<file path="src/rtl/tap_ctrl.sv">
// IEEE 1149.1 TAP controller with IR, IDCODE, bypass and a parallel-access user DR.
// The 16-state FSM code is visible on state_obs; the user DR is strobed out via user_capture/user_update.
module tap_ctrl #(
  parameter int                  IR_WIDTH     = 4,
  parameter logic [31:0]         IDCODE_VAL   = 32'h1000_0001,
  parameter logic [IR_WIDTH-1:0] IDCODE_INSTR = IR_WIDTH'(4'b0001),
  parameter logic [IR_WIDTH-1:0] USER_INSTR   = IR_WIDTH'(4'b1000),
  parameter int                  USER_WIDTH   = 8
) (
  input  logic                  TCK,
  input  logic                  TRST_N,
  input  logic                  TMS,
  input  logic                  TDI,
  output logic                  TDO,
  output logic                  TDO_EN,
  output logic [3:0]            state_obs,
  output logic [IR_WIDTH-1:0]   ir_out,
  output logic [USER_WIDTH-1:0] user_dr_out,
  output logic                  user_capture,
  output logic                  user_update,
  input  logic [USER_WIDTH-1:0] user_dr_in
);

  typedef enum logic [3:0] {
    TLR    = 4'd0,  RTI    = 4'd1,  SEL_DR = 4'd2,  CAP_DR = 4'd3,
    SH_DR  = 4'd4,  EX1_DR = 4'd5,  PAU_DR = 4'd6,  EX2_DR = 4'd7,
    UPD_DR = 4'd8,  SEL_IR = 4'd9,  CAP_IR = 4'd10, SH_IR  = 4'd11,
    EX1_IR = 4'd12, PAU_IR = 4'd13, EX2_IR = 4'd14, UPD_IR = 4'd15
  } state_t;

  state_t                  state, state_nxt;
  logic [IR_WIDTH-1:0]     ir_sr;
  logic [31:0]             id_sr;
  logic                    byp_sr;
  logic [USER_WIDTH-1:0]   user_sr;
  logic                    sel_id, sel_user;

  always_ff @(posedge TCK) begin
    if (!TRST_N) state <= TLR;
    else         state <= state_nxt;
  end

  always_comb begin
    state_nxt = state;
    case (state)
      TLR:    state_nxt = TMS ? TLR    : RTI;
      RTI:    state_nxt = TMS ? SEL_DR : RTI;
      SEL_DR: state_nxt = TMS ? SEL_IR : CAP_DR;
      CAP_DR: state_nxt = TMS ? EX1_DR : SH_DR;
      SH_DR:  state_nxt = TMS ? EX1_DR : SH_DR;
      EX1_DR: state_nxt = TMS ? UPD_DR : PAU_DR;
      PAU_DR: state_nxt = TMS ? EX2_DR : PAU_DR;
      EX2_DR: state_nxt = TMS ? UPD_DR : SH_DR;
      UPD_DR: state_nxt = TMS ? SEL_DR : RTI;
      SEL_IR: state_nxt = TMS ? TLR    : CAP_IR;
      CAP_IR: state_nxt = TMS ? EX1_IR : SH_IR;
      SH_IR:  state_nxt = TMS ? EX1_IR : SH_IR;
      EX1_IR: state_nxt = TMS ? UPD_IR : PAU_IR;
      PAU_IR: state_nxt = TMS ? EX2_IR : PAU_IR;
      EX2_IR: state_nxt = TMS ? UPD_IR : SH_IR;
      UPD_IR: state_nxt = TMS ? SEL_DR : RTI;
      default: state_nxt = TLR;
    endcase
  end

  // IDCODE wins if both opcodes were configured identical; anything else is bypass.
  assign sel_id   = (ir_out == IDCODE_INSTR);
  assign sel_user = (ir_out == USER_INSTR) && !sel_id;

  always_ff @(posedge TCK) begin
    if (!TRST_N) begin
      ir_out      <= IDCODE_INSTR;
      ir_sr       <= '0;
      id_sr       <= '0;
      byp_sr      <= 1'b0;
      user_sr     <= '0;
      user_dr_out <= '0;
    end else begin
      case (state)
        TLR:    ir_out <= IDCODE_INSTR;
        CAP_IR: ir_sr  <= IR_WIDTH'(2'b01);
        SH_IR:  ir_sr  <= (ir_sr >> 1) | (IR_WIDTH'(TDI) << (IR_WIDTH - 1));
        UPD_IR: ir_out <= ir_sr;
        CAP_DR: begin
          if (sel_id)        id_sr   <= IDCODE_VAL;
          else if (sel_user) user_sr <= user_dr_in;
          else               byp_sr  <= 1'b0;
        end
        SH_DR: begin
          // Shifts use >> so a 1-bit user DR needs no special case.
          if (sel_id)        id_sr   <= {TDI, id_sr[31:1]};
          else if (sel_user) user_sr <= (user_sr >> 1) | (USER_WIDTH'(TDI) << (USER_WIDTH - 1));
          else               byp_sr  <= TDI;
        end
        UPD_DR: if (sel_user) user_dr_out <= user_sr;
        default: ;
      endcase
    end
  end

  always_comb begin
    TDO = 1'b0;
    case (state)
      SH_IR: TDO = ir_sr[0];
      SH_DR: TDO = sel_id ? id_sr[0] : (sel_user ? user_sr[0] : byp_sr);
      default: TDO = 1'b0;
    endcase
  end

  assign TDO_EN       = (state == SH_DR) || (state == SH_IR);
  assign state_obs    = state;
  assign user_capture = (state == CAP_DR) && sel_user;
  assign user_update  = (state == UPD_DR) && sel_user;

endmodule

</file>
<file path="config.mk">
export PLATFORM = asap7
export DESIGN_NAME = tap_ctrl
export DESIGN_NICKNAME = d
export VERILOG_FILES = /design/src/rtl/tap_ctrl.sv
export SDC_FILE = /design/constraint.sdc
export NUM_CORES = 1
export LEC_CHECK = 0
export BUFFER_PORTS_ARGS = -buffer_cell BUFx2_ASAP7_75t_R
export CORE_AREA = 1 1 11.5 14.2
export CORNER = BC
export DETAILED_ROUTE_END_ITERATION = 7
export DIE_AREA = 0 0 12.5 15.2
export PLACE_DENSITY = 0.57
export SYNTH_ARGS = -nofsm -noshare
export SYNTH_HDL_FRONTEND = slang
export SYNTH_SLANG_ARGS = --single-unit
</file>
<file path="constraint.sdc">
# times in ps, capacitances in fF
create_clock -name TCK -period 350 [get_ports TCK]
set_input_delay 0 -clock TCK [delete_from_list [all_inputs] [get_ports TCK]]
set_output_delay 0 -clock TCK [all_outputs]
set_load 1 [all_outputs]
</file>
<file path="asap7_excerpts/config.mk">
# From asap7/config.mk (excerpt)
# A value set with ?= is a default, which the design's own settings replace.
export DONT_USE_CELLS          = *x1p*_ASAP7* *xp*_ASAP7*
export DONT_USE_CELLS          += SDF* ICG*
export MIN_ROUTING_LAYER       ?= M2
export MIN_CLK_ROUTING_LAYER   ?= M4
export MAX_ROUTING_LAYER       ?= M7
</file>
<file path="asap7_excerpts/tech.lef">
# From asap7/lef/asap7_tech_1x_201209.lef (excerpt)
LAYER M1
  TYPE ROUTING ;
  DIRECTION VERTICAL ;
  PITCH 0.036 ;
  WIDTH 0.018 ;
END M1
LAYER M2
  TYPE ROUTING ;
  DIRECTION HORIZONTAL ;
  WIDTH 0.018 ;
  PITCH 0.045 0.036 ;
END M2
LAYER M3
  TYPE ROUTING ;
  DIRECTION VERTICAL ;
  PITCH 0.036 ;
  WIDTH 0.018 ;
END M3
LAYER M4
  TYPE ROUTING ;
  DIRECTION HORIZONTAL ;
  PITCH 0.048 ;
  WIDTH 0.024 ;
END M4
LAYER M5
  TYPE ROUTING ;
  DIRECTION VERTICAL ;
  PITCH 0.048 ;
  WIDTH 0.024 ;
END M5
LAYER M6
  TYPE ROUTING ;
  DIRECTION HORIZONTAL ;
  PITCH 0.064 ;
  WIDTH 0.032 ;
END M6
LAYER M7
  TYPE ROUTING ;
  DIRECTION VERTICAL ;
  PITCH 0.064 ;
  WIDTH 0.032 ;
  TYPE ROUTING ;
  DIRECTION VERTICAL ;
END M7
# From asap7/lef/asap7sc7p5t_28_R_1x_220121a.lef (excerpt)
SITE asap7sc7p5t
  CLASS CORE ;
  SIZE 0.054 BY 0.270 ;
END asap7sc7p5t
</file>
<file path="asap7_excerpts/setRC.tcl">
# From asap7/setRC.tcl (excerpt)
# Resistance in kohm and capacitance in fF, per um of wire. Final timing uses extracted values instead.
set_layer_rc -layer M2 -resistance 4.62311E-02 -capacitance 1.84542E-01
set_layer_rc -layer M3 -resistance 3.63251E-02 -capacitance 1.53955E-01
set_layer_rc -layer M4 -resistance 2.03083E-02 -capacitance 1.89434E-01
set_layer_rc -layer M5 -resistance 1.93005E-02 -capacitance 1.71593E-01
set_layer_rc -layer M6 -resistance 1.18619E-02 -capacitance 1.76146E-01
set_layer_rc -layer M7 -resistance 1.25311E-02 -capacitance 1.47030E-01
set_wire_rc -signal -resistance 3.23151E-02 -capacitance 1.73323E-01
set_wire_rc -clock -resistance 5.13971E-02 -capacitance 1.44549E-01
</file>
<file path="asap7_excerpts/cells.lib">
/* Parts of the Liberty data used for synthesis and timing (excerpt, values as in the source).
   Cells: for some kinds of gate, the type with the most total area after synthesis of run 1. It
   also covers part of the worst setup path after synthesis of run 1. Delay tables are given for
   some arcs of that path. Where several tables fit an arc's edges, the slowest sets its delay;
   tables that set no delay on this path are left out. The other tables are samples, cut to their
   first index points. All files have the units and conditions of the first. Other cells, attributes
   and tables are omitted. */
/* asap7/lib/NLDM/asap7sc7p5t_INVBUF_RVT_FF_nldm_220122.lib.gz */
library (asap7sc7p5t_INVBUF_RVT_FF_nldm_211120) {
  delay_model : table_lookup;
  capacitive_load_unit (1,ff);
  leakage_power_unit : "1pW";
  time_unit : "1ps";
  voltage_unit : "1V";
  input_threshold_pct_fall : 50;
  input_threshold_pct_rise : 50;
  nom_temperature : 0;
  nom_voltage : 0.77;
  output_threshold_pct_fall : 50;
  output_threshold_pct_rise : 50;
  slew_lower_threshold_pct_fall : 10;
  slew_lower_threshold_pct_rise : 10;
  slew_upper_threshold_pct_fall : 90;
  slew_upper_threshold_pct_rise : 90;
  operating_conditions (PVT_0P77V_0C) {
    process : 1;
    temperature : 0;
    voltage : 0.77;
  }
  lu_table_template (delay_template_7x7_x1) {
    variable_1 : input_net_transition;
    variable_2 : total_output_net_capacitance;
  }
  cell (BUFx4f_ASAP7_75t_R) {
    area : 0.11664;
    pin (Y) {
      direction : output;
      function : "A";
      max_capacitance : 184.32;
      timing () {
        related_pin : "A";
        timing_sense : positive_unate;
        timing_type : combinational;
        cell_fall (delay_template_7x7_x1) {
          index_1 ("5, 10, 20, 40, 80, 160, 320");
          index_2 ("2.88, 5.76, 11.52, 23.04, 46.08, 92.16, 184.32");
          values ( \
            "12.8191, 15.0062, 18.7808, 25.7411, 39.3084, 66.2967, 120.204", \
            "14.5053, 16.6978, 20.4654, 27.4395, 41.0018, 67.9863, 121.897", \
            "17.5658, 19.7144, 23.497, 30.4303, 44.0261, 70.997, 124.906", \
            "22.1217, 24.4244, 28.3201, 35.3996, 48.9658, 75.9369, 129.852", \
            "28.497, 30.9928, 35.071, 42.2038, 55.8164, 82.6524, 136.587", \
            "37.385, 40.1285, 44.4614, 51.7337, 65.3104, 92.2917, 146.166", \
            "50.1911, 53.2921, 58.1079, 65.806, 79.5884, 106.472, 160.174" \
          );
        }
      }
    }
    pin (A) {
      direction : input;
      capacitance : 1.08995;
    }
  }
}
/* asap7/lib/NLDM/asap7sc7p5t_OA_RVT_FF_nldm_211120.lib.gz */
library (asap7sc7p5t_OA_RVT_FF_nldm_211120) {
  lu_table_template (delay_template_7x7_x1) {
    variable_1 : input_net_transition;
    variable_2 : total_output_net_capacitance;
  }
  power_lut_template (power_template_7x7_x1) {
    variable_1 : input_transition_time;
    variable_2 : total_output_net_capacitance;
  }
  cell (OAI22x1_ASAP7_75t_R) {
    area : 0.1458;
    leakage_power () {
      value : 120.078;
    }
    pin (Y) {
      direction : output;
      function : "(!A1 * !A2) + (!B1 * !B2)";
      max_capacitance : 46.08;
      timing () {
        related_pin : "B1";
        timing_sense : negative_unate;
        timing_type : combinational;
        when : "(A1 * A2 * !B2)";
        cell_rise (delay_template_7x7_x1) {
          index_1 ("5, 10, 20, 40, 80, 160, 320");
          index_2 ("0.72, 1.44, 2.88, 5.76, 11.52, 23.04, 46.08");
          values ( \
            "9.0792, 10.9483, 14.6566, 22.0105, 36.6441, 65.8861, 124.342", \
            "10.254, 12.1332, 15.8606, 23.193, 37.9026, 67.1224, 125.562", \
            "12.2839, 14.3653, 18.1812, 25.6283, 40.3101, 69.5932, 128.066", \
            "15.2941, 17.7938, 22.257, 30.334, 44.9173, 74.4118, 132.763", \
            "19.7736, 22.8673, 28.218, 37.8692, 54.45, 84.0904, 142.478", \
            "26.6238, 30.4431, 37.1808, 49.0682, 68.8373, 102.357, 162.346", \
            "37.1931, 42.0847, 50.809, 65.5356, 90.0604, 130.354, 199.011" \
          );
        }
      }
      internal_power () {
        related_pin : "B2";
        when : "(!A1 * A2 * !B1)";
        rise_power (power_template_7x7_x1) {
          index_1 ("5, 10");
          index_2 ("0.72, 1.44");
          values ( \
            "0.504092, 0.50543", \
            "0.495454, 0.495867" \
          );
        }
      }
    }
    pin (A1) {
      direction : input;
      capacitance : 1.19764;
    }
    pin (A2) {
      direction : input;
      capacitance : 1.33519;
    }
    pin (B1) {
      direction : input;
      capacitance : 1.10439;
    }
    pin (B2) {
      direction : input;
      capacitance : 1.24926;
    }
  }
}
/* asap7/lib/NLDM/asap7sc7p5t_SIMPLE_RVT_FF_nldm_211120.lib.gz */
library (asap7sc7p5t_SIMPLE_RVT_FF_nldm_250407) {
  lu_table_template (delay_template_7x7) {
    variable_1 : input_net_transition;
    variable_2 : total_output_net_capacitance;
  }
  cell (AND2x2_ASAP7_75t_R) {
    area : 0.08748;
    cell_leakage_power : 91.3895;
    leakage_power () {
      value : 91.3895;
    }
    pin (Y) {
      direction : output;
      function : "(A * B)";
      max_capacitance : 92.16;
    }
    pin (A) {
      direction : input;
      capacitance : 0.565527;
    }
    pin (B) {
      direction : input;
      capacitance : 0.577011;
    }
  }
  cell (NAND2x1_ASAP7_75t_R) {
    area : 0.08748;
    pin (Y) {
      direction : output;
      function : "(!A) + (!B)";
      max_capacitance : 46.08;
      timing () {
        related_pin : "A";
        timing_sense : negative_unate;
        timing_type : combinational;
        cell_fall (delay_template_7x7) {
          index_1 ("5, 10, 20, 40, 80, 160, 320");
          index_2 ("0.72, 1.44, 2.88, 5.76, 11.52, 23.04, 46.08");
          values ( \
            "5.66927, 7.16922, 10.1039, 15.9125, 27.5107, 50.6501, 96.9405", \
            "6.52672, 8.19198, 11.166, 17.006, 28.6087, 51.7564, 98.1068", \
            "7.63134, 9.55224, 12.9468, 19.0134, 30.6546, 53.8143, 100.117", \
            "8.94421, 11.3913, 15.4823, 22.4075, 34.6387, 57.8623, 104.193", \
            "9.953, 13.2663, 18.6856, 27.2252, 41.2865, 65.868, 112.31", \
            "9.6086, 14.2916, 21.6946, 33.1222, 50.7565, 79.1378, 128.274", \
            "6.20106, 12.6839, 22.9249, 38.5928, 61.92, 97.5273, 154.559" \
          );
        }
      }
    }
    pin (A) {
      direction : input;
      capacitance : 1.07898;
    }
    pin (B) {
      direction : input;
      capacitance : 1.08055;
    }
  }
}
/* asap7/lib/NLDM/asap7sc7p5t_SEQ_RVT_FF_nldm_220123.lib */
library (asap7sc7p5t_SEQ_RVT_FF_nldm_220123) {
  power_lut_template (passive_power_template_7x1) {
    variable_1 : input_transition_time;
  }
  cell (DFFHQNx1_ASAP7_75t_R) {
    area : 0.2916;
    leakage_power () {
      value : 150.698;
    }
    pin (QN) {
      direction : output;
      function : "IQN";
      max_capacitance : 46.08;
    }
    pin (CLK) {
      direction : input;
      capacitance : 0.52201;
      internal_power () {
        when : "(!D * !QN)";
        fall_power (passive_power_template_7x1) {
          index_1 ("5, 10, 20");
          values ( \
            "0.729938, 0.724046, 0.718802" \
          );
        }
      }
    }
    pin (D) {
      direction : input;
      capacitance : 0.62135;
    }
    ff (IQN,IQNN) {
      clocked_on : "CLK";
      next_state : "!D";
    }
  }
}
</file>
# Word level (Yosys, flattened, before mapping)
# Cells that the tools add are included.
# word_totals
mem_count	0
latchBits	0
romBits	0
register_bits	61
input_bits	12
mem_bits_rw	0
# op_classes
bitwise_logic	2
eq_ne	25
magnitude_cmp	0
n_mux	31
add_sub_neg	0
shift	0
multipliers	0
reduce_logical	16
div	0
# op_table
operator	count
32-bit two-way mux	2
32-bit case mux with 2 select lines	1
4-bit case mux with 12 select lines	1
4-bit equality test, second input constant	9
8-bit two-way mux	4
4-bit by 3-bit equality test with 1-bit output, second input constant	4
4-bit two-way mux	4
2-bit != test, second input constant	8
4-bit case mux with 2 select lines	2
8-bit case mux with 2 select lines	1
5-bit AND reduction	2
1-bit two-way mux	9
4-bit by 1-bit equality test with 1-bit output, second input constant	2
4-bit by 2-bit equality test with 1-bit output, second input constant	2
7-bit by 8-bit bitwise OR with 8-bit output	1
2-bit two-way mux	3
3-bit two-way mux	2
2-bit nonzero test	3
4-bit logical NOT	1
3-bit by 4-bit bitwise OR with 4-bit output	1
1-bit case mux with 2 select lines	2
2-bit OR reduction	2
1-bit logical AND	3
3-bit AND reduction	1
other kinds (4)	4

# Logic depth before layout (Yosys ltp)
# Gate-level depths: netlist of run 1.
# depth
depth_word	6
mapped_depth	8

# Worst setup path before layout of run 1
# Ideal clock, no wire load.
# synth_timing
path_kind	register -> register
start	register state[0] (netlist: state_obs[0])
end	register id_sr[20]
path_stages_with_launch	8
t_required_ps	335.0
arrival_ps	184.3
path_buffers	3
setup_slack_ps	150.7
setup_ps	15.0
path_cell_list	DFFHQNx1 -> BUFx3 -> AND4x1 -> NAND2x1 -> BUFx4f -> BUFx4f -> OAI22x1 -> AND2x2
# synth_via
elab_chain_cells	3
word_cells_on_any_way	7
cone_classes	eq/ne: 4; mux: 1; reduce/logical: 2
# synth_rtl
item	line_no	rtl
from (decl)	31	state_t state, state_nxt;
from (signal assigned)	40	else state <= state_nxt;
4-bit by 2-bit equality test with 1-bit output or 4-bit by 3-bit equality test with 1-bit output (tied branches)	79	case (state)
2-bit != test (no line) or 2-bit nonzero test (tied branches)	--	
3-bit AND reduction (no line)	--	
to (signal assigned)	91	if (sel_id) id_sr <= {TDI, id_sr[31:1]};
to (decl)	33	logic [31:0] id_sr;
# Parallel ways exist; a longest one is shown, timed or not.
# A chain may end at the register's enable or synchronous reset.

# Final worst setup path of run 1
# layout_timing
start	register state[1] (netlist: state_obs[1])
end	output TDO
# layout_via
elab_chain_cells	2
word_cells_on_any_way	3
cone_classes	eq/ne: 2; mux: 1
# layout_rtl
item	line_no	rtl
4-bit by 3-bit equality test with 1-bit output or 4-bit equality test (tied branches)	103	case (state)
1-bit case mux with 2 select lines (*)	103	
to (decl)	14	output logic TDO,
# Mark *: on every way between the ends. The rest lies on a longest branch, timed or not.

# The excerpt's cells in the synthesized netlist of run 1
# synth_cells_by_type
cell_type	count	area_um2
DFFHQNx1	61	17.788
OAI22x1	33	4.811
AND2x2	35	3.062
NAND2x1	24	2.100
BUFx4f	5	0.583
types not in the excerpt (27)	138	12.772
total	296	41.116

# Cell delays on the worst setup path before layout of run 1
# Ideal clock, no wire load.
# synth_launch
path_kind	register -> register
launch_clock_arrival_ps	0.0
# synth_arcs
cell_type	arc	edges	input_slew_ps	output_load_fF	arc_delay_ps	out_arrival_ps
DFFHQNx1	CLK to QN	rise to rise	0.0	3.09	41.7	41.7
BUFx3	A to Y	rise to rise	27.1	6.63	22.5	64.2
AND4x1	A to Y	rise to rise	16.7	4.12	33.2	97.4
NAND2x1	A to Y	rise to fall	30.2	2.81	14.1	111.5
BUFx4f	A to Y	fall to fall	18.9	11.03	22.9	134.3
BUFx4f	A to Y	fall to fall	17.1	11.04	22.3	156.6
OAI22x1	B1 to Y	fall to rise	17.1	0.58	11.3	167.9
AND2x2	B to Y	rise to rise	16.7	0.62	16.4	184.3
# synth_path_end
arrival_ps	184.3
t_required_ps	335.0
setup_slack_ps	150.7

==> results of run 1 <==
metal layers:
metal | part of all wire | wire length [microns] | global-route usage
M7 | 0 | 0 | 0
M6 | 0 | 0 | 0
M5 | 0.034 | 24 | 0.0150
M4 | 0.063 | 44 | 0.0274
M3 | 0.50 | 348 | 0.0893
M2 | 0.41 | 285 | 0.0997
area by class of cell:
| cell class | instances | area share |
|---|---|---|
| multi-input combinational | 186 | 0.415 |
| clock inverter | 3 | 0.00515 |
| timing repair buffer | 54 | 0.0848 |
| inverter | 25 | 0.0264 |
| tap | 96 | 0.0582 |
| clock buffer | 13 | 0.0412 |
| sequential | 61 | 0.370 |
critical path: stages (launching register included):
cell	delay [ps]
DFFHQNx1	75
NAND2x1	18
OR3x1	63
AO221x1	36
AO21x1	20
OAI21x1	6
BUFx2	15
cell usage in the layout, fill, tap and decap left out, types with 4 or more instances in the layout:
cell type,n
DFFHQNx1,61
BUFx2,53
AND2x2,35
OAI22x1,33
NAND2x1,24
OA211x2,24
INVx1,18
NOR2x1,14
AO21x1,12
BUFx4,9
OR3x1,8
OA21x2,8
AND3x1,5
INVx2,4
AND4x1,4
power breakdown:
part / switching [W] / total (W) / internal, W
logic: 0.0000247 / 0.0000445 / 0.0000198
registers: 0.00000575 / 0.000271 / 0.000265
clock network: 0.000105 / 0.000257 / 0.000153
metrics by stage:
stage | area [sq um] | hold WS, ps | utilization | power, W
2_1_floorplan | 41.1 | 14.1 | - | 0.000317
3_3_place_gp | 44.4 | 30.2 | 0.328 | 0.000320
3_5_place_dp | 44.4 | 30.2 | 0.328 | 0.000320
4_1_cts | 48.1 | 1.51 | 0.356 | 0.000576
5_1_grt | 48.1 | 1.34 | 0.356 | 0.000586
6_report | 48.1 | 3.03 | 0.356 | 0.000573
what timing repair did:
action,CTS,global route
endpoints found under the hold margin,14,0
setup endpoints to repair,0,0
hold buffers,21,0
setup buffers,0,0
flip-flops by register name, indices dropped and copies added (netlist names):
signal and count:
byp_sr 1, user_sr 8, ir_out 4, state_obs 4, ir_sr 4, id_sr 32
user_dr_out 8
worst paths after layout:
kind / endpoint / slack [ps] / cells past startpoint / start
max: TDO / 64 / 6 / state_obs[1]
min: byp_sr / 3 / 4 / TDI
max reg2reg: id_sr[13] / 94 / 6 / state_obs[2]
min reg2reg: id_sr[27] / 48 / 2 / id_sr[28]
logic make-up after synthesis:
kind of cell / share of synthesized area
compound gates: 0.266
xor+xnor: 0.00780
buf+inv: 0.0819
flops: 0.433
simple gates: 0.212
==> out/metrics.csv, run 1 <==
stage,metric,value,unit
run_status,status,finished clean,
timing,Fin Setup TNS,0,ps
grt,vias in the first global route,2457,
worst_setup_path,maximum fanout along the worst path,18,
clock_tree,clock latency on the worst-skew pair,47,ps
worst_setup_path,crit path launch type,flop,
synthesis,most common cell in the netlist,DFFHQNx1,
layout,Layout area overhead,17.1,%
detailed_routing,vias post-DR,2737,
placement,Post-Place Worst Slack,93.3,ps
detailed_routing,Initial DRC Count,44,
worst_setup_path,CP required,350,ps
synthesis,synth top area cells,"DFFHQNx1 (43%), OAI22x1 (12%), AND2x2 (7.4%), OA211x2 (6.8%), NAND2x1 (5.1%)",
placement,I/O Buffers,31,
timing,Worst Skew,3.28,ps
detailed_routing,wire per inst,1.60,microns
pwr,PwrDens,11900,nW/um^2
timing,RSZ-0062 raised after global routing,false,
timing,Worst Tran Pin Value,138,ps
clock_tree,CTS buffer count,9,
detailed_routing,drt total wl,702,microns
clock_tree,CTS tree,done,
grt,largest net degree at the start of global routing,58,
timing,post-route clock period utilization,0.818,
run,max_cap viols,0,
floorplanning,io pins,32,
clock_tree,Clock Path Buffers,2,
placement,Placed Cells incl. Taps,401,
floorplanning,die area,190,sq um
detailed_routing,DR vias/cell,6.25,
floorplanning,Initial Utilization,0.304,
timing,Worst slew margin,0.568,
synthesis,post-synthesis cell count,296,
layout,Layout Cells excl Fill,438,
clock_tree,clock root buffer,BUFx4,
clock_tree,clock sinks,61,
synthesis,Synth area leader,DFFHQNx1,
clock_tree,htree depth,3,
floorplanning,die width,12.5,microns
timing,final worst-path setup slack,63.7,ps
grt,gr usage total,0.0471,
timing,final setup vio count,0,
timing,Slew Limit Fails,0,
layout,FF/Latch Area,17.8,sq um
detailed_routing,drt first pass iters,3,
synthesis,post-synthesis cell type count,32,
worst_setup_path,CP Capture Type,output pin,
layout,share of layout cells above drive strength 1,0.447,
detailed_routing,ANT nets after route,0,
synthesis,dominant synthesized flop cell,DFFHQNx1,
layout,Final Net Count,349,
pwr,Max IR drop VDD,7570,uV
synthesis,Synth Area per Inst,0.139,sq um
clock_tree,PostCTS Resize Cnt,0,
placement,HPWL Detailed,468,microns
floorplanning,Die Ht,15.2,microns
layout,number of fill cells,687,
synthesis,ys async rst share,0,
timing,max frequency,3.49,GHz
synthesis,"top cells by count, synth","DFFHQNx1 (61), AND2x2 (35), OAI22x1 (33)",
timing,Final Hold Violating Endpoints,0,
floorplanning,Cell Rows,48,
pwr,P_leak,29.3,nW
clock_tree,Worst-path clk slew,16,ps
detailed_routing,Residual DRC,0,
synthesis,Synth top area share,0.433,
worst_setup_path,WS Path Type,flop to output pin,
layout,multi-input logic area,20.0,sq um
layout,diodes inserted,0,
synthesis,Post-Syn Nets,308,
floorplanning,core footprint,135,sq um
timing,Final Critical Period,286,ps
grt,global-route wire length before repair,1.14,mm
worst_hold_path,HP Class,input pin to flop,
synthesis,"FF+latch count, synth",61,
synthesis,sequential share of the synthesized area,0.433,
grt,total congestion overflow,0,
placement,gp weighted congestion,0.515,
worst_setup_path,WP data arrival,286,ps
synthesis,YS warnings,1,
synthesis,cell area after synthesis,41.1,sq um
No activity file was read; power rests on OpenSTA's default activity.
==> run 2: changes to the inputs <==
clock period = 280 ps   (was 350 ps; I/O delays follow)
==> out/metrics.csv, run 2 (synthesis results as in run 1) <==
stage,metric,value,unit,change
layout,"commonest non-fill, non-tap cell in the layout",DFFHQNx1,,
clock_tree,clock sinks,61,,unchanged
grt,routing usage on M3,0.0950,,+0.00577
detailed_routing,DR vias/cell,6.09,,-2.5%
timing,Fin Setup TNS,0,ps,unchanged
clock_tree,CTS tree,done,,
timing,Slew Limit Fails,0,,unchanged
layout,Layout Cells excl Fill,442,,+0.91%
timing,Worst Tran Pin Value,139,ps,+0.993 ps
worst_setup_path,WP data arrival,255,ps,-31 ps
timing,hold slack final,2.61,ps,-0.420 ps
grt,GR Util M2,0.105,,+0.00581
grt,gr usage total,0.0492,,+0.00214
pwr,Max IR drop VDD,5350,uV,-29%
layout,multi-input logic area,20.0,sq um,unchanged
run,max_cap viols,0,,unchanged
pwr,Pwr Total,0.000786,W,+37%
run_status,status,finished clean,,
grt,"Most Used Layer, Global Route",M2,,
grt,global-route wire length before repair,1.20,mm,+4.9%
layout,diodes inserted,0,,unchanged
timing,Final Critical Period,255,ps,
pwr,PwrDens,16000,nW/um^2,+35%
floorplanning,Cell Rows,48,,unchanged
floorplanning,core footprint,135,sq um,unchanged
clock_tree,Clock Path Buffers,2,,unchanged
layout,Final Net Count,353,,+1.1%
layout,Regs by FF count,"id_sr: 32 flops, user_dr_out: 8 flops, user_sr: 8 flops",,
clock_tree,htree depth,3,,unchanged
placement,gp weighted congestion,0.496,,-3.8%
layout,Largest register FFs,32,,unchanged
clock_tree,Hold Buf Count CTS,21,,unchanged
detailed_routing,wire per inst,1.62,microns,+1.2%
layout,share of layout cells above drive strength 1,0.454,,+0.00639
clock_tree,clock latency on the worst-skew pair,47,ps,about the same
detailed_routing,vias post-DR,2692,,-1.6%
placement,Placed Cells incl. Taps,405,,+1.0%
detailed_routing,drt first pass iters,2,,-1
layout,Layout area overhead,19.2,%,
placement,HPWL Detailed,470,microns,+0.58%
detailed_routing,ANT nets after route,0,,unchanged
floorplanning,io pins,32,,unchanged
floorplanning,Die Ht,15.2,microns,unchanged
grt,largest net degree at the start of global routing,58,,unchanged
worst_setup_path,maximum fanout along the worst path,13,,-5
timing,post-route clock period utilization,0.912,,
grt,vias in the first global route,2607,,+6.1%
pwr,P_leak,30.5,nW,+4.0%
clock_tree,PostCTS Resize Cnt,0,,unchanged
layout,FF/Latch Area,17.8,sq um,unchanged
timing,RSZ-0062 raised after global routing,false,,
timing,final setup vio count,0,,unchanged
grt,M4 GRT Util,0.0208,,-0.00665
timing,max frequency,3.91,GHz,
timing,Worst slew margin,0.565,,-0.00310
placement,I/O Buffers,31,,unchanged
worst_setup_path,CP required,280,ps,-70 ps
timing,Worst Skew,3.45,ps,+0.171 ps
layout,register bank with the most flops,id_sr,,
clock_tree,CTS buffer count,9,,unchanged
worst_hold_path,HP Class,input pin to flop,,
worst_setup_path,WS Path Type,flop to output pin,,
floorplanning,die width,12.5,microns,unchanged
layout,number of fill cells,659,,-4.1%
detailed_routing,Residual DRC,0,,unchanged
clock_tree,clock root buffer,BUFx4,,
floorplanning,Initial Utilization,0.304,,unchanged
layout,post-layout util,0.363,,+0.00648
layout,most frequent cells in the layout,"DFFHQNx1 (61), BUFx2 (53), AND2x2 (35)",,
floorplanning,die area,190,sq um,unchanged
clock_tree,Worst-path clk slew,17,ps,about the same
worst_setup_path,CP Capture Type,output pin,,
detailed_routing,Initial DRC Count,61,,+39%
timing,Final Hold Violating Endpoints,0,,unchanged
detailed_routing,drt total wl,717,microns,+2.1%
worst_setup_path,crit path launch type,flop,,
grt,total congestion overflow,0,,unchanged
clock_tree,# Post-CTS Setup Buffers,0,,unchanged
run 2: cell count changes in the layout (fill, tap and decap cells not counted):
cell,delta
BUFx12,+1
BUFx24,+1
BUFx3,+4
INVx3,-2
run 2: area by class of cell:
type	count	area share
inverter	25	0.0259
clock inverter	1	0.00208
timing repair buffer	58	0.0904
tap	96	0.0571
sequential	61	0.363
multi-input combinational	186	0.407
clock buffer	15	0.0542
run 2: final timing paths:
check | start | endpoint | slack, ps | cells past startpoint
hold / removal | TDI | byp_sr | 3 | 4
hold reg to reg | id_sr[28] | id_sr[27] | 46 | 2
setup / recovery | state_obs[2] | TDO | 25 | 6
setup reg to reg | state_obs[0] | id_sr[0] | 55 | 5
run 2: stage by stage:
step	worst slack, ps	instance area, sq um
final	24.5	49.0
after floorplan	80.7	41.1
after global placement	64.6	44.7
after detailed placement	62.8	44.7
after CTS	24.7	49.0
after global routing	15.7	49.0
run 2: critical path, cell delays in order (launching register included):
cell and delay [ps]:
DFFHQNx1 57, BUFx3 27, OR3x1 48, AO221x1 32, AO21x1 19, OAI21x1 7
BUFx2 15
run 2: routing by layer:
metal	part of all wire	routed length [microns]
M5	0.039	28
M2	0.42	300
M6	0	0
M7	0	0
M3	0.49	352
M4	0.049	35
run 2: report_power, final:
group	internal, W	total (W)	leakage [nW]	switching (W)
clock	0.000258	0.000390	2.50	0.000132
combinational	0.0000255	0.0000594	18.0	0.0000338
sequential	0.000331	0.000336	10.0	0.00000471
total	0.000615	0.000786	30.5	0.000171
==> run 3: changes to the inputs <==
ABC_CLOCK_PERIOD_IN_PS = 280   (was unset)
CTS_BUF_LIST = BUFx8_ASAP7_75t_R   (was unset)
==> out/metrics.csv, run 3 (synthesis results as in run 1) <==
stage,metric,value,unit,change
clock_tree,clock sinks,61,,unchanged
placement,gp weighted congestion,0.496,,unchanged
timing,Final Critical Period,247,ps,-8.21 ps
pwr,sequential share of power,0.480,,+0.052
pwr,Switch Pwr,0.000176,W,+2.9%
timing,Fin Setup TNS,0,ps,unchanged
clock_tree,Clock Path Buffers,2,,unchanged
timing,RSZ-0062 raised after global routing,false,,
layout,Layout area overhead,16.1,%,
layout,share of layout cells above drive strength 1,0.435,,-0.0192
layout,Final Cell Area,47.7,sq um,-2.6%
detailed_routing,drt total wl,702,microns,-2.1%
layout,Regs by FF count,"id_sr: 32 flops, user_dr_out: 8 flops, user_sr: 8 flops",,
grt,vias in the first global route,2556,,-2.0%
timing,Worst slew margin,0.577,,+0.0125
pwr,Gate power share,0.080,,+0.004
clock_tree,clock root buffer,BUFx8,,
clock_tree,Hold Buf Count CTS,11,,-48%
timing,max frequency,4.04,GHz,+3.3%
placement,HPWL Detailed,470,microns,unchanged
layout,most frequent cells in the layout,"DFFHQNx1 (61), BUFx2 (42), AND2x2 (35)",,
detailed_routing,DR vias/cell,6.15,,+0.91%
detailed_routing,Residual DRC,0,,unchanged
run,max_cap viols,0,,unchanged
clock_tree,CTS buffer count,9,,unchanged
clock_tree,# Post-CTS Setup Buffers,0,,unchanged
detailed_routing,wire per inst,1.63,microns,+0.17%
clock_tree,htree depth,3,,unchanged
timing,hold slack final,2.51,ps,-0.101 ps
grt,total congestion overflow,0,,unchanged
detailed_routing,Initial DRC Count,79,,+30%
grt,largest net degree at the start of global routing,58,,unchanged
floorplanning,die area,190,sq um,unchanged
timing,Slew Limit Fails,0,,unchanged
worst_setup_path,CP max stage cell,DFFHQNx1,,
worst_setup_path,CP Capture Type,output pin,,
detailed_routing,vias post-DR,2655,,-1.4%
detailed_routing,ANT nets after route,0,,unchanged
placement,Area after DPL,44.7,sq um,unchanged
timing,Worst Skew,2.64,ps,-0.817 ps
run_status,status,finished clean,,
floorplanning,core footprint,135,sq um,unchanged
grt,gr usage total,0.0481,,-0.00116
pwr,P_leak,29.4,nW,-3.6%
layout,Final Net Count,343,,-2.8%
worst_setup_path,maximum fanout along the worst path,13,,unchanged
layout,register bank with the most flops,id_sr,,
layout,"commonest non-fill, non-tap cell in the layout",DFFHQNx1,,
worst_setup_path,CP required,280,ps,about the same
floorplanning,Initial Utilization,0.304,,unchanged
pwr,Max IR drop VDD,4000,uV,-25%
timing,Final Hold Violating Endpoints,0,,unchanged
layout,diodes inserted,0,,unchanged
floorplanning,Cell Rows,48,,unchanged
worst_setup_path,WP data arrival,247,ps,-8 ps
worst_setup_path,WS Path Type,flop to output pin,,
pwr,PwrDens,14700,nW/um^2,-8.1%
clock_tree,CTS tree,done,,
timing,final setup vio count,0,,unchanged
worst_setup_path,crit-path max cell delay,56,ps,about the same
timing,post-route clock period utilization,0.883,,-0.0293
placement,I/O Buffers,31,,unchanged
pwr,Clock power frac,0.440,,-0.057
pwr,Power Internal,0.000528,W,-14%
clock_tree,PostCTS Resize Cnt,0,,unchanged
clock_tree,clock latency on the worst-skew pair,40,ps,-7 ps
timing,Worst Tran Pin Value,135,ps,-3.99 ps
detailed_routing,drt first pass iters,3,,+1
clock_tree,Worst-path clk slew,12,ps,-5 ps
layout,Largest register FFs,32,,unchanged
worst_hold_path,HP Class,input pin to flop,,
grt,global-route wire length before repair,1.17,mm,-2.3%
floorplanning,die width,12.5,microns,unchanged
pwr,Switching Fraction,0.250,,+0.0323
worst_setup_path,crit path launch type,flop,,
layout,number of fill cells,654,,-0.76%
floorplanning,Die Ht,15.2,microns,unchanged
floorplanning,io pins,32,,unchanged
worst_setup_path,"Cell Chain, Critical Path",BUFx3 -> OR3x1 -> AO221x1 -> AO21x1 -> OAI21x1 -> BUFx2,,
-- run 3: cell count changes in the layout (fill, tap and decap cells not counted), sizes merged --
cell,delta
BUF,-15
INV,+5
-- run 3: power by group through the flow --
stage | registers (W) | logic, W | clock network (W)
2_1_floorplan | 0.000345 | 0.0000506 | 0
3_3_place_gp | 0.000348 | 0.0000530 | 0
3_5_place_dp | 0.000348 | 0.0000532 | 0
4_1_cts | 0.000338 | 0.0000567 | 0.000314
5_1_grt | 0.000338 | 0.0000590 | 0.000323
6_report | 0.000338 | 0.0000563 | 0.000310
-- run 3: metal layers --
metal	wire, microns	GRT usage	up-vias	share of wire
M1	-	-	1100	-
M2	294	0.103	1442	0.42
M3	340	0.0918	83	0.48
M4	40	0.0221	30	0.057
M5	27	0.0191	0	0.038
M6	0	0	0	0
M7	0	0	-	0
-- run 3: cell type report --
cell class                 instances  area (sq um)  area share
inverter                          25          1.27      0.0266
sequential                        61          17.8       0.373
clock inverter                     6         0.467     0.00977
tap                               96          2.80      0.0586
timing repair buffer              48          3.70      0.0776
clock buffer                      10          1.75      0.0367
multi-input combinational        186          20.0       0.418
-- run 3: through the flow --
step | util | total power (W) | setup WS, ps | std cells
2_1_floorplan | - | 0.000396 | 80.7 | 296
3_3_place_gp | 0.331 | 0.000401 | 64.6 | 405
3_5_place_dp | 0.331 | 0.000401 | 62.8 | 405
4_1_cts | 0.353 | 0.000709 | 32.8 | 432
5_1_grt | 0.353 | 0.000720 | 25.1 | 432
6_report | 0.353 | 0.000704 | 32.8 | 432
-- run 3: worst paths after layout --
check / startpoint / end / slack [ps] / depth (start not counted)
worst max-delay path: state_obs[2] / TDO / 33 / 6
worst min-delay path: TMS / state_obs[0] / 3 / 4
worst max register to register: state_obs[0] / id_sr[0] / 55 / 5
worst min register to register: id_sr[28] / id_sr[27] / 47 / 2
-- run 3: worst max-delay path: cells and delay by family (launching register included) --
family	cells	cell delay, ps
AO/OA/AOI/OAI	3	57
buffers and inverters	2	43
flip-flops	1	56
AND/OR/NAND/NOR	1	48
